$ cat src/rtl/lmb_bram_port_arbiter.sv
// lmb_bram_port_arbiter
// Shares one LMB BRAM port between two streaming requesters (0 = ADC capture
// writer, 1 = DAC playback reader). Round-robin arbitration with a bounded
// burst lock, address range check, and a 2-stage read-tag pipeline that
// steers returned BRAM data to the requester that issued the read.
//
// Ports
//   BRAM_Clk, BRAM_Rst_N          clock, asynchronous active-low reset
//   ReqX/WeX/BeX/AddrX/WDataX     requester X access (held until AckX)
//   AckX                          combinational grant, same cycle as request
//   Rd_Data, Rd_ValidX            read return, two cycles after the grant
//   Err                           one-cycle pulse for an out-of-range access
//   BRAM_EN/WEN/Addr/Dout         registered BRAM port drive
//   BRAM_Din                      BRAM read data, one cycle after EN
//
// Bus vectors are numbered [W-1:0] with their numeric value preserved, so
// BRAM-style bits [30:31] are the two address LSBs here.
module lmb_bram_port_arbiter #(
  parameter int unsigned C_MEMSIZE     = 32'h0001_0000,
  parameter int unsigned C_BASEADDR    = 32'h0000_0000,
  parameter int unsigned C_PORT_DWIDTH = 32,
  parameter int unsigned C_PORT_AWIDTH = 32,
  parameter int unsigned C_NUM_WE      = 4,
  parameter int unsigned C_MAX_BURST   = 4
) (
  input  logic                     BRAM_Clk,
  input  logic                     BRAM_Rst_N,
  input  logic                     Req0,
  input  logic                     Req1,
  input  logic                     We0,
  input  logic                     We1,
  input  logic [C_NUM_WE-1:0]      Be0,
  input  logic [C_NUM_WE-1:0]      Be1,
  input  logic [C_PORT_AWIDTH-1:0] Addr0,
  input  logic [C_PORT_AWIDTH-1:0] Addr1,
  input  logic [C_PORT_DWIDTH-1:0] WData0,
  input  logic [C_PORT_DWIDTH-1:0] WData1,
  output logic                     Ack0,
  output logic                     Ack1,
  output logic [C_PORT_DWIDTH-1:0] Rd_Data,
  output logic                     Rd_Valid0,
  output logic                     Rd_Valid1,
  output logic                     Err,
  output logic                     BRAM_EN,
  output logic [C_NUM_WE-1:0]      BRAM_WEN,
  output logic [C_PORT_AWIDTH-1:0] BRAM_Addr,
  output logic [C_PORT_DWIDTH-1:0] BRAM_Dout,
  input  logic [C_PORT_DWIDTH-1:0] BRAM_Din
);

  localparam int unsigned CNT_W = 4;
  localparam logic [CNT_W-1:0]         MAX_CNT    = CNT_W'(C_MAX_BURST);
  localparam logic [C_PORT_AWIDTH-1:0] BASE       = C_PORT_AWIDTH'(C_BASEADDR);
  localparam logic [C_PORT_AWIDTH-1:0] SIZE       = C_PORT_AWIDTH'(C_MEMSIZE);
  localparam logic [C_PORT_AWIDTH-1:0] ALIGN_MASK = ~C_PORT_AWIDTH'(3);

  // Arbitration state
  logic             r_last_grant;
  logic [CNT_W-1:0] r_burst_cnt;

  // Issue stage registers
  logic                     r_en;
  logic [C_NUM_WE-1:0]      r_wen;
  logic [C_PORT_AWIDTH-1:0] r_addr;
  logic [C_PORT_DWIDTH-1:0] r_dout;
  logic                     r_err;

  // Read-tag pipeline: stage 1 alongside the issue, stage 2 alongside the return
  logic r_t1_vld;
  logic r_t1_id;
  logic r_t1_oor;
  logic r_rv0;
  logic r_rv1;
  logic r_rd_oor;

  logic                     w_grant0;
  logic                     w_grant1;
  logic                     w_any;
  logic                     w_keep;
  logic                     w_we;
  logic [C_NUM_WE-1:0]      w_be;
  logic [C_PORT_AWIDTH-1:0] w_addr;
  logic [C_PORT_DWIDTH-1:0] w_wdata;
  logic                     w_in_range;

  // Grant decision. The owner keeps a contended port only while a burst is
  // live (count non-zero) and below the cap; an idle gap or a full burst
  // hands the tie to the other side, so requester 0 wins the first tie.
  always_comb begin
    w_grant0 = 1'b0;
    w_grant1 = 1'b0;
    w_keep   = (r_burst_cnt != '0) && (r_burst_cnt < MAX_CNT);
    if (Req0 && Req1) begin
      if (w_keep) begin
        w_grant0 = ~r_last_grant;
        w_grant1 = r_last_grant;
      end else begin
        w_grant0 = r_last_grant;
        w_grant1 = ~r_last_grant;
      end
    end else begin
      w_grant0 = Req0;
      w_grant1 = Req1;
    end
  end

  // Granted access mux and range check (unsigned, wraps at address width)
  always_comb begin
    w_any      = w_grant0 | w_grant1;
    w_we       = w_grant1 ? We1    : We0;
    w_be       = w_grant1 ? Be1    : Be0;
    w_addr     = w_grant1 ? Addr1  : Addr0;
    w_wdata    = w_grant1 ? WData1 : WData0;
    w_in_range = (w_addr - BASE) < SIZE;
  end

  // Burst counter and round-robin owner
  always_ff @(posedge BRAM_Clk or negedge BRAM_Rst_N) begin
    if (!BRAM_Rst_N) begin
      r_last_grant <= 1'b1;
      r_burst_cnt  <= '0;
    end else if (w_any) begin
      if (w_grant1 == r_last_grant) begin
        if (r_burst_cnt < MAX_CNT) begin
          r_burst_cnt <= r_burst_cnt + CNT_W'(1);
        end
      end else begin
        r_burst_cnt  <= CNT_W'(1);
        r_last_grant <= w_grant1;
      end
    end else begin
      r_burst_cnt <= '0;
    end
  end

  // BRAM issue stage; Addr/Dout hold across idle cycles
  always_ff @(posedge BRAM_Clk or negedge BRAM_Rst_N) begin
    if (!BRAM_Rst_N) begin
      r_en   <= 1'b0;
      r_wen  <= '0;
      r_addr <= '0;
      r_dout <= '0;
      r_err  <= 1'b0;
    end else begin
      r_en  <= w_any & w_in_range;
      r_wen <= (w_any && w_in_range && w_we) ? w_be : '0;
      r_err <= w_any & ~w_in_range;
      if (w_any) begin
        r_addr <= w_addr & ALIGN_MASK;
        r_dout <= w_wdata;
      end
    end
  end

  // Read tags; out-of-range reads still return so the requester never hangs
  always_ff @(posedge BRAM_Clk or negedge BRAM_Rst_N) begin
    if (!BRAM_Rst_N) begin
      r_t1_vld <= 1'b0;
      r_t1_id  <= 1'b0;
      r_t1_oor <= 1'b0;
      r_rv0    <= 1'b0;
      r_rv1    <= 1'b0;
      r_rd_oor <= 1'b0;
    end else begin
      r_t1_vld <= w_any & ~w_we;
      r_t1_id  <= w_grant1;
      r_t1_oor <= ~w_in_range;
      r_rv0    <= r_t1_vld & ~r_t1_id;
      r_rv1    <= r_t1_vld & r_t1_id;
      r_rd_oor <= r_t1_oor;
    end
  end

  assign Ack0      = w_grant0;
  assign Ack1      = w_grant1;
  assign BRAM_EN   = r_en;
  assign BRAM_WEN  = r_wen;
  assign BRAM_Addr = r_addr;
  assign BRAM_Dout = r_dout;
  assign Err       = r_err;
  assign Rd_Valid0 = r_rv0;
  assign Rd_Valid1 = r_rv1;
  // BRAM_Din is only meaningful in the return cycle of an in-range read
  assign Rd_Data   = ((r_rv0 || r_rv1) && !r_rd_oor) ? BRAM_Din : '0;

endmodule

$ cat config.mk
export PLATFORM = asap7
export DESIGN_NAME = lmb_bram_port_arbiter
export DESIGN_NICKNAME = d
export VERILOG_FILES = /design/src/rtl/lmb_bram_port_arbiter.sv
export SDC_FILE = /design/constraint.sdc
export NUM_CORES = 1
export LEC_CHECK = 0
export ABC_AREA = 0
export BUFFER_PORTS_ARGS = -buffer_cell BUFx2_ASAP7_75t_R
export CAP_MARGIN = 25
export CORE_UTILIZATION = 25
export CORNER = TC
export CTS_BUF_LIST = BUFx4_ASAP7_75t_R
export DETAILED_ROUTE_END_ITERATION = 8
export HOLD_SLACK_MARGIN = 2.0
export PLACE_DENSITY_LB_ADDON = 0.2
export SYNTH_ARGS = -nofsm -noshare
export SYNTH_HDL_FRONTEND = slang
export SYNTH_SLANG_ARGS = --single-unit
$ cat constraint.sdc
# times in ps, capacitances in fF
create_clock -name BRAM_Clk -period 380 [get_ports BRAM_Clk]
set_input_delay 38 -clock BRAM_Clk [delete_from_list [all_inputs] [get_ports BRAM_Clk]]
set_output_delay 38 -clock BRAM_Clk [all_outputs]
set_load 1 [all_outputs]
### After elaboration in Yosys (flattened, before gate mapping)

Cells that the tools add are included.

* register bits: 79
* bits in latches: 0
* memory bits (writable): 0
* memory bits (read-only): 0
* input port bits: 174
* memories: 0

* add/sub/neg operators: 1
* multiply operators: 0
* div/mod/pow operators: 0
* $lt $le $gt $ge: 2
* equality and inequality tests: 2
* shifts and indexed selects: 0
* multiplexer cells: 13
* bitwise logic cells: 11
* reduce and logical (&&, ||, !) cells: 9

Operator list (count)
* $mux 32: 3
* $lt 32x17->1 const B: 1
* $mux 4: 5
* $and 1x1->1: 5
* $logic_and 1x1->1: 5
* $mux 1: 5
* $not 1->1: 5
* $add 4x1->4 const B: 1
* $lt 4x3->1 const B: 1
* $reduce_bool 4->1: 1
* $ne 3x2->1 const B: 1
* $reduce_and 2->1: 1
* $eq 1x1->1: 1
* $logic_not 1->1: 1
* $logic_or 1x1->1: 1
* $or 1x1->1: 1

### Longest topological paths before layout

Gate-level depths: netlist (run 1).

* depth after elaboration: 9
* mapped depth: 8

### Worst setup path before layout (run 1)

OpenSTA, ideal clock, no wires.

* path type: flip-flop to flip-flop
* from: reg r_burst_cnt[0]
* to: reg r_wen[1] (netlist: BRAM_WEN[1])
* setup time: 24.8 ps
* arrival: 281.0 ps
* required time: 355.2 ps
* path slack: 74.2 ps
* stages on the path, launching flop included: 8
* path through: DFFASRHQNx1 AND2x2 OR4x2 AND3x2 INVx3 BUFx6f AO21x1 AND5x1

* longest elaborated chain between the ends: 9

RTL lines
* from (decl): RTL line 59 `logic [CNT_W-1:0] r_burst_cnt;`
* from (signal assigned): RTL line 125 `r_burst_cnt <= r_burst_cnt + CNT_W'(1);`
* $lt 4x3->1 / $reduce_bool 4->1 (equally long branches): RTL line 92 `w_keep = (r_burst_cnt != '0) && (r_burst_cnt < MAX_CNT);`
* $logic_and 1x1->1 (*): RTL line 92
* $mux 1: RTL line 94 `if (w_keep) begin`
* $mux 1: RTL line 93 `if (Req0 && Req1) begin`
* $mux 32: RTL line 112 `w_addr = w_grant1 ? Addr1 : Addr0;`
* $lt 32x17->1: RTL line 114 `w_in_range = (w_addr - BASE) < SIZE;`
* $logic_and 1x1->1 (2 in series): RTL line 146 `r_wen <= (w_any && w_in_range && w_we) ? w_be : '0;`
* $mux 4 (*): RTL line 146
* to (signal assigned): RTL line 146
* to (decl): RTL line 63 `logic [C_NUM_WE-1:0] r_wen;`

Every way passes the cells marked *; elsewhere a longest branch is shown, timed or not.
A chain may end at the register's enable or synchronous reset.

### Final worst setup path (run 1)

* from: reg r_burst_cnt[0]
* to: out Ack0

* longest elaborated chain between the ends: 4

RTL lines
* $lt 4x3->1 / $reduce_bool 4->1 (equally long branches): RTL line 92
* $logic_and 1x1->1 (*): RTL line 92
* $mux 1 (*): RTL line 94
* $mux 1 (*): RTL line 93
* to (decl): RTL line 38 `output logic Ack0,`

Marks and branches as above.

==> results.toml, run 1 <==
[timing]
timing.setup.tns_ps = 0
finClkSkew_ps = 4.67
slew_viol_final = 0
hold_viol = 0
rsz0062_at_grt = "false"
slew_headroom_pct = 41.7
tightest_slew_ps = 187
fin_ws_ps = 20.4
finalCriticalPeriod_ps = 360
min_period_over_period_pct = 94.6
setup-violations-final = 0
max_clock_freq_ghz = 2.78

[setup_path]
arrival_ps = 322
critPathKind = "reg -> out"
cp_cell_sequence = "AND2x2 > OR4x2 > BUFx10 > AND3x1 > BUFx2"
ff2ff_path_depth = 8
cp-end-kind = "output pin"
r2r-start = "r_burst_cnt[0]$_DFFE_PN0P_"
cpPeakStageDelay_ps = 79
cp_max_fo = 69
worstSetupStartpointType = "flip-flop"
cp_slowest_cell = "DFFASRHQNx1"
r2r_end = "BRAM_Dout[27]$_DFFE_PN0P_"
cp_data_required_time_ps = 342
r2r_slack_ps = 21

[drt]
drc = 0
drt-wirelength-per-cell_um = 2.04
ant_nets = 0
viasPerCell = 6.31
initialDrtViolationCount = 133
drt_wl_total_mm = 2.34
vias = 7218
drtPass1Iterations = 4

[placed_design]
hpwl_mm = 1.70
placed_area_sq_um = 101
io_buffers = 273
dpl_worst_slack_ps = 27.7
gp_congestion = 0.558

[global_routing]
grt_overflow = 0
grt_pass1_vias = 6844
track_usage_pct = 7.42
grt_pass1_wl_mm = 3.60
grt_max_degree = 70

[power]
sw_frac_of_total_pct = 39.9
p_int_uw = 607
p_seq_share_pct = 32.4
irDropWorstVdd_mv = 3.18
leakagePower_uw = 0.0812
power_frac_clock_pct = 14.7
p_sw_uw = 402
combPwrFrac_pct = 52.9
p_per_area_mw_per_mm2 = 9240

[synthesis]
synth-main-ff-cell = "DFFASRHQNx1"
synth_cell_types = 31
synth_cells = 592
syn-cell-area_sq_um = 76.0
synth.most_common_cell = "AO21x1"
syn_avg_cell_area_sq_um = 0.128
synth_common_cells = "87 x AO21x1, 79 x DFFASRHQNx1, 75 x INVx1, 51 x AND2x2, 50 x NAND2x1"
yosys.area.top_type_share_pct = 39.4
ys_warn_count = 1
ys_seq_area_share_pct = 39.4
synth_top_cell_by_area = "DFFASRHQNx1"
synth-async-reset-ratio_pct = 100
yosys-top-cells-area = "DFFASRHQNx1 39%, AO21x1 10%, OAI21x1 7.2%, AOI21x1 7.1%, OA211x2 7.1%"
ys_seq_elements = 79

[floorplanning]
dieHeight_um = 19.4
core_area_sq_um = 300
initial_core_util_pct = 25.3
fp.dieW_um = 19.4
die_area_sq_um = 378
rows = 64
io_pins = 280

[min_path]
hold_end = "BRAM_Dout[7]$_DFFE_PN0P_"
hp-class = "in -> reg"
whs_path_depth = 4
hp-start = "WData1[7]"

[outcome]
status = "completed"

[clock_tree]
numCtsBuffers = 9
clk_pin_slew_ps = 31
htree_levels = 3
tritoncts = "built"
clock_path_buffers = 2
cts_sinks = 79
ctsRootBufferMaster = "BUFx4"
clkLatencyLatePin_ps = 66

[layout]
drive_above_1_share_pct = 49.7
stdcell_area_sq_um = 109
area_growth_pct = 43.7
antenna_cells = 0
nets = 1185
filler_cell_count = 1593

[flow_run]
drv_cap = 0
cells by family after synthesis:
logic type	synth area share [%]
compound gates	32.2
simple gates	17.8
buf+inv	9.84
flops	39.4
xor+xnor	0.633
other cells	0.115
timing repair:
item / 4_1_cts / 5_1_grt
hold endpoints to repair: 66 / 25
setup endpoints to repair: 1 / 1
hold buffers: 68 / 27
gates resized for setup: 1 / 2
pin swaps: 0 / 0
setup buffers: 0 / 0
flip-flops by register name (all words and copies together), names as in the netlist:
register	count
BRAM_Dout	32
BRAM_WEN	4
Rd_Valid0	1
BRAM_Addr	30
BRAM_EN	1
r_rd_oor	1
r_t1_vld	1
Rd_Valid1	1
r_burst_cnt	4
r_t1_id	1
r_t1_oor	1
r_last_grant	1
Err	1
cell usage in the layout, fill, tap and decap left out, types with 9 or more instances in the layout:
master / instances
AND2x2: 51
AND4x1: 22
AO21x1: 87
AOI21x1: 46
BUFx2: 367
BUFx3: 10
BUFx4: 9
DFFASRHQNx1: 79
INVx1: 75
NAND2x1: 50
OA211x2: 46
OAI21x1: 47
TIEHIx1: 79
area by class of cell:
| cell class | count | area, sq um | share of cell area (%) |
|---|---|---|---|
| multi-input combinational | 381 | 38.5 | 35.2 |
| sequential | 79 | 29.9 | 27.4 |
| timing repair buffer | 382 | 28.4 | 26.0 |
| tap | 128 | 3.73 | 3.42 |
| tie | 81 | 3.54 | 3.24 |
| inverter | 77 | 3.41 | 3.12 |
| clock buffer | 9 | 0.919 | 0.841 |
| clock inverter | 7 | 0.787 | 0.721 |
worst max path at each step:
| stage | from | endpoint | slack, ps | depth (start not counted) |
|---|---|---|---|---|
| after global routing | r_burst_cnt[0]$_DFFE_PN0P_ | Ack0 | 4 | 5 |
| after global placement | r_burst_cnt[0]$_DFFE_PN0P_ | r_t1_oor$_DFF_PN0_ | 27 | 7 |
| after CTS | r_burst_cnt[0]$_DFFE_PN0P_ | Ack0 | 2 | 5 |
| after floorplan | r_burst_cnt[0]$_DFFE_PN0P_ | BRAM_WEN[1]$_DFF_PN0_ | 74 | 7 |
| after detailed placement | r_burst_cnt[0]$_DFFE_PN0P_ | r_t1_oor$_DFF_PN0_ | 28 | 7 |
| final | r_burst_cnt[0]$_DFFE_PN0P_ | Ack0 | 20 | 5 |
stage by stage:
step | utilization, % | cells | hold WS, ps | total power, uW
floorplan | - | 671 | 11.3 | 689
global placement | 33.5 | 1033 | 47.0 | 829
detailed placement | 33.5 | 1033 | 47.0 | 830
CTS | 35.7 | 1117 | 2.39 | 1010
global route | 36.4 | 1144 | 2.12 | 1060
finish | 36.4 | 1144 | 5.05 | 1010
power groups by stage:
stage / Combinational, uW / Sequential (uW) / Clock [uW]
CTS: 531 / 327 / 152
detailed placement: 497 / 333 / 0
global route: 565 / 331 / 160
finish: 534 / 327 / 148
global placement: 495 / 334 / 0
floorplan: 361 / 328 / 0
critical path, delay by kind of cell, from the launching register on:
| family | cells | cell delay (ps) |
|---|---|---|
| buf+inv | 2 | 62 |
| flops | 1 | 79 |
| simple gates | 3 | 113 |
per-layer routing:
layer  track usage, %  wire length (um)  up-vias
M1                  -                 -     2769
M2               16.4               934     3863
M3               13.7              1050      444
M4               3.16               204      142
M5               3.31               154        0
M6                  0                 0        0
M7                  0                 0        -
Note: power is estimated with default switching activity, not from simulation.
==> inputs of run 2 (changes only) <==
- GPL_TIMING_DRIVEN: default -> 0
- HOLD_SLACK_MARGIN: 2.0 -> default
==> run 2 against run 1 <==
Register-to-register slack improved by 20 ps. Routed wire length rose by 6.2%. Combinational power shrank 1%. Sequential share of layout area is 0.058 points lower. Maximum frequency fell by 2.6%. Clock-buffer cell count unchanged. Power down 1.6%. Global-route usage increased by 0.41 points. Sequential cell count unchanged.
==> results.toml, run 2 (synthesis gave the netlist of run 1 again) <==
[outcome]
status = "completed"

[min_path]
whs_path_depth = 4
hp-class = "in -> reg"
hold_end = "BRAM_Addr[10]$_DFFE_PN0P_"
hp-start = "Addr1[10]"

[layout]
antenna_cells = 0
filler_cell_count = 1632
stdcell_area_sq_um = 109
final_common_cell = "BUFx2"
area_growth_pct = 44.0
register_area_sq_um = 29.9
drive_above_1_share_pct = 49.7
layout_common_cells = "368 x BUFx2, 87 x AO21x1, 79 x DFFASRHQNx1, 79 x TIEHIx1, 75 x INVx1"
nets = 1185
fin_util_pct = 36.4
largest_register_ffs = 32
multi_input_area_sq_um = 38.6

[clock_tree]
ctsRootBufferMaster = "BUFx4"
htree_levels = 3
numCtsBuffers = 9
clkLatencyLatePin_ps = 64
cts_sinks = 79
clock_path_buffers = 2
clk_pin_slew_ps = 31
tritoncts = "built"

[placed_design]
placed_area_sq_um = 104
gp_congestion = 0.561
hpwl_mm = 1.93
io_buffers = 271

[drt]
vias = 7180
viasPerCell = 6.28
drt-wirelength-per-cell_um = 2.17
ant_nets = 0
initialDrtViolationCount = 121
drtPass1Iterations = 4
drt_wl_total_mm = 2.48
drc = 0

[floorplanning]
initial_core_util_pct = 25.3
dieHeight_um = 19.4
fp.dieW_um = 19.4
rows = 64
die_area_sq_um = 378
io_pins = 280
core_area_sq_um = 300

[power]
irDropWorstVdd_mv = 1.77
leakagePower_uw = 0.0826
p_per_area_mw_per_mm2 = 9070

[setup_path]
r2r_end = "BRAM_Dout[14]$_DFFE_PN0P_"
ff2ff_path_depth = 8
cp-end-kind = "output pin"
cp_max_fo = 11
worstSetupStartpointType = "flip-flop"
arrival_ps = 331
critPathKind = "reg -> out"
r2r_slack_ps = 41
r2r-start = "r_burst_cnt[1]$_DFFE_PN0P_"
cp_data_required_time_ps = 342

[timing]
max_clock_freq_ghz = 2.71
finalCriticalPeriod_ps = 369
finClkSkew_ps = 4.02
holdWs_ps = 3.09
tightest_slew_ps = 95.6
setup-violations-final = 0
slew_viol_final = 0
hold_viol = 0
min_period_over_period_pct = 97.1
slew_headroom_pct = 70.1

[flow_run]
drv_cap = 0

[global_routing]
grt_overflow = 0
grt_pass1_vias = 6987
grt_max_degree = 40
grt_pass1_wl_mm = 3.72
track_usage_pct = 7.83
run 2: cell types whose count changed in the layout (fill, tap and decap cells not counted), sizes merged:
cell	delta
CKINVDC	-1
run 2: repair_timing:
| item | 4_1_cts | 5_1_grt |
|---|---|---|
| pin swaps | 0 | 2 |
| setup endpoints to repair | 1 | 1 |
| hold buffers | 48 | 5 |
| endpoints found under the hold margin | 85 | 5 |
| gates cloned | 0 | 0 |
| resized for setup | 0 | 1 |
| setup buffers | 1 | 2 |
run 2: critical path: stages (launching register included):
cell and delay (ps):
DFFASRHQNx1 75, AND2x2 33, OR4x2 54, AND3x4 36
INVx3 13, BUFx3 28, BUFx2 25
run 2: final cells by class:
type	instances	area share (%)
Tie cell	81	3.24
Sequential cell	79	27.4
Timing Repair Buffer	329	22.6
Buffer	53	3.72
Inverter	77	3.12
Tap cell	128	3.41
Multi-Input combinational cell	381	35.3
Clock buffer	9	0.839
Clock inverter	6	0.426
run 2: report_power, final:
group          internal (uW)  total [uW]  leakage [uW]  switching, uW
clock                   49.4         141       0.00159           91.9
sequential               294         325        0.0140           30.7
combinational            252         527        0.0670            274
total                    596         993        0.0826            397
run 2: worst max path at each step:
stage / startpoint / endpoint / slack (ps)
after floorplan: r_burst_cnt[0]$_DFFE_PN0P_ / BRAM_WEN[1]$_DFF_PN0_ / 74
after global placement: r_burst_cnt[0]$_DFFE_PN0P_ / BRAM_Addr[6]$_DFFE_PN0P_ / 46
after detailed placement: r_burst_cnt[0]$_DFFE_PN0P_ / BRAM_Dout[14]$_DFFE_PN0P_ / 46
after CTS: r_burst_cnt[1]$_DFFE_PN0P_ / Ack1 / 3
after global routing: r_burst_cnt[1]$_DFFE_PN0P_ / Ack1 / -0.2
final: r_burst_cnt[1]$_DFFE_PN0P_ / Ack1 / 11
run 2: per-stage QoR:
step           instances  power, uW  worst slack [ps]  setup TNS (ps)
2_1_floorplan        671        689              74.2               0
3_3_place_gp        1070        844              46.3               0
3_5_place_dp        1072        848              46.5               0
4_1_cts             1136       1000              3.42               0
5_1_grt             1143       1040            -0.201          -0.201
6_report            1143        993              10.8               0
run 2: metal layers:
metal	up-vias	global-route usage [%]	wire length [um]
M2	3839	18.2	1050
M6	0	0	0
M7	-	0	0
M3	425	14.1	1070
M4	148	2.21	182
M1	2768	-	-
M5	0	4.05	174
==> inputs of run 3 (changes only) <==
--- a/config.mk
+++ b/config.mk
@@ -8,5 +8,5 @@
 export ABC_AREA = 0
 export BUFFER_PORTS_ARGS = -buffer_cell BUFx2_ASAP7_75t_R
-export CAP_MARGIN = 25
+export CAP_MARGIN = 10
 export CORE_UTILIZATION = 25
 export CORNER = TC
==> constraint.sdc (replaced) <==
# times in ps, capacitances in fF
create_clock -name BRAM_Clk -period 380 [get_ports BRAM_Clk]
set_input_delay 76 -clock BRAM_Clk [delete_from_list [all_inputs] [get_ports BRAM_Clk]]
set_output_delay 76 -clock BRAM_Clk [all_outputs]
set_load 1 [all_outputs]
==> run 3 against run 2 <==
Final cell count decreased by 4.2%. Critical path type unchanged. Non-clock buffer count decreased by 48. Clock skew decreased by 0.066 ps. Sequential power about the same. Critical path depth decreased by 1. Clock power about the same. Sequential share of layout area increased by 0.85 points. Via count decreased by 0.77%. Register-to-register slack improved by 14 ps. First-iteration DRC count increased by 12%. Setup slack improved by 0.90 ps.
==> results.toml, run 3 (synthesis gave the netlist of run 1 again) <==
[placed_design]
io_buffers = 271
dpl_worst_slack_ps = 32.9
gp_congestion = 0.561
placed_area_sq_um = 104
hpwl_mm = 1.93

[floorplanning]
core_area_sq_um = 300
rows = 64
io_pins = 280
dieHeight_um = 19.4
fp.dieW_um = 19.4
initial_core_util_pct = 25.3
die_area_sq_um = 378

[global_routing]
grt_overflow = 0
grt_pass1_vias = 6781
track_usage_pct = 7.79
grt_pass1_wl_mm = 3.69
grt_max_degree = 40

[flow_run]
drv_cap = 0

[layout]
drive_above_1_share_pct = 47.3
nets = 1137
largest_register_ffs = 32
area_growth_pct = 39.6
final_common_cell = "BUFx2"
stdcell_area_sq_um = 106
antenna_cells = 0
filler_cell_count = 1635
layout_common_cells = "314 x BUFx2, 87 x AO21x1, 79 x DFFASRHQNx1, 79 x TIEHIx1, 75 x INVx1"

[setup_path]
cp_data_required_time_ps = 304
worstSetupStartpointType = "flip-flop"
cp-end-kind = "output pin"
arrival_ps = 292
cp_max_fo = 15
critPathKind = "reg -> out"

[timing]
timing.setup.tns_ps = 0
finalCriticalPeriod_ps = 368
fin_ws_ps = 11.7
max_clock_freq_ghz = 2.72
tightest_slew_ps = 96.5
min_period_over_period_pct = 96.9
rsz0062_at_grt = "false"
slew_viol_final = 0
setup-violations-final = 0
finClkSkew_ps = 3.96
hold_viol = 0
slew_headroom_pct = 69.9

[clock_tree]
clk_pin_slew_ps = 26
clkLatencyLatePin_ps = 64
htree_levels = 3
ctsRootBufferMaster = "BUFx4"
numCtsBuffers = 9
cts_sinks = 79
tritoncts = "built"
clock_path_buffers = 2

[outcome]
status = "completed"

[power]
irDropWorstVdd_mv = 1.90
sw_frac_of_total_pct = 40.0
power_frac_clock_pct = 14.2
p_seq_share_pct = 32.7
p_sw_uw = 397
combPwrFrac_pct = 53.1
p_int_uw = 595
report.power.total_uw = 993
p_per_area_mw_per_mm2 = 9350
leakagePower_uw = 0.0800

[drt]
drt_wl_total_mm = 2.48
initialDrtViolationCount = 136
viasPerCell = 6.51
vias = 7125
drt-wirelength-per-cell_um = 2.26
ant_nets = 0
drtPass1Iterations = 4
drc = 0

[min_path]
hp-class = "in -> async"
-- run 3: cell count changes in the layout (fill, tap and decap cells not counted), sizes merged --
| cell | previous run | this run |
|---|---|---|
| BUF | 391 | 343 |
-- run 3: layer usage --
layer,vias up,GRT usage (%),share of wire (%),wire (um)
M7,-,0,0,0
M6,0,0,0,0
M5,0,4.06,7.0,174
M4,150,2.32,7.9,195
M3,445,13.9,43,1060
M2,3858,18.1,42,1050
M1,2672,-,-,-
-- run 3: worst paths after layout --
kind / endpoint / slack, ps / startpoint / depth (start not counted)
setup / recovery: Ack1 / 12 / r_burst_cnt[0]$_DFFE_PN0P_ / 5
hold / removal: BRAM_Addr[18]$_DFFE_PN0P_ / 11 / BRAM_Rst_N / 2
setup reg to reg: BRAM_Dout[14]$_DFFE_PN0P_ / 55 / r_burst_cnt[0]$_DFFE_PN0P_ / 8
hold reg to reg: r_rd_oor$_DFF_PN0_ / 46 / r_t1_oor$_DFF_PN0_ / 1
max in group asynchronous: r_last_grant$_DFFE_PN1P_ / 258 / BRAM_Rst_N / 4
min in group BRAM_Clk: BRAM_Dout[5]$_DFFE_PN0P_ / 25 / WData0[5] / 3
-- run 3: final cells by class --
class / count / area, sq um / area share [%]
clock inverters: 6 / 0.467 / 0.440
multi-input cells: 381 / 38.7 / 36.4
plain buffers: 52 / 4.01 / 3.78
well taps: 128 / 3.73 / 3.52
flip-flops and latches: 79 / 29.9 / 28.2
inverters: 77 / 3.46 / 3.26
tie cells: 81 / 3.54 / 3.34
repair buffers: 282 / 21.4 / 20.2
clock buffers: 9 / 0.919 / 0.865
-- run 3: power by group through the flow --
stage               logic [uW]  clock network, uW  registers [uW]
floorplan                  361                  0             328
global placement           510                  0             334
detailed placement         515                  0             333
CTS                        529                147             325
global route               557                154             328
finish                     527                141             325
-- run 3: stage by stage --
step	util [%]	hold WS, ps	instances
2_1_floorplan	-	46.6	671
6_report	35.3	11.5	1095
3_5_place_dp	34.6	47.5	1072
3_3_place_gp	34.3	47.2	1070
5_1_grt	35.3	6.19	1095
4_1_cts	35.3	8.58	1094
-- run 3: timing repair --
| item | CTS | global route |
|---|---|---|
| gates resized for setup | 2 | 5 |
| setup buffers | 7 | 1 |
| setup endpoints to repair | 2 | 2 |
| endpoints found under the hold margin | 2 | 0 |
| hold buffers | 1 | 0 |
| pin swaps | 2 | 0 |
-- run 3: worst max-delay path, stage by stage (launching register included) --
cell	delay (ps)
DFFASRHQNx1	66
AND2x2	28
OR4x2	52
AND3x4	40
INVx6	17
BUFx2	23
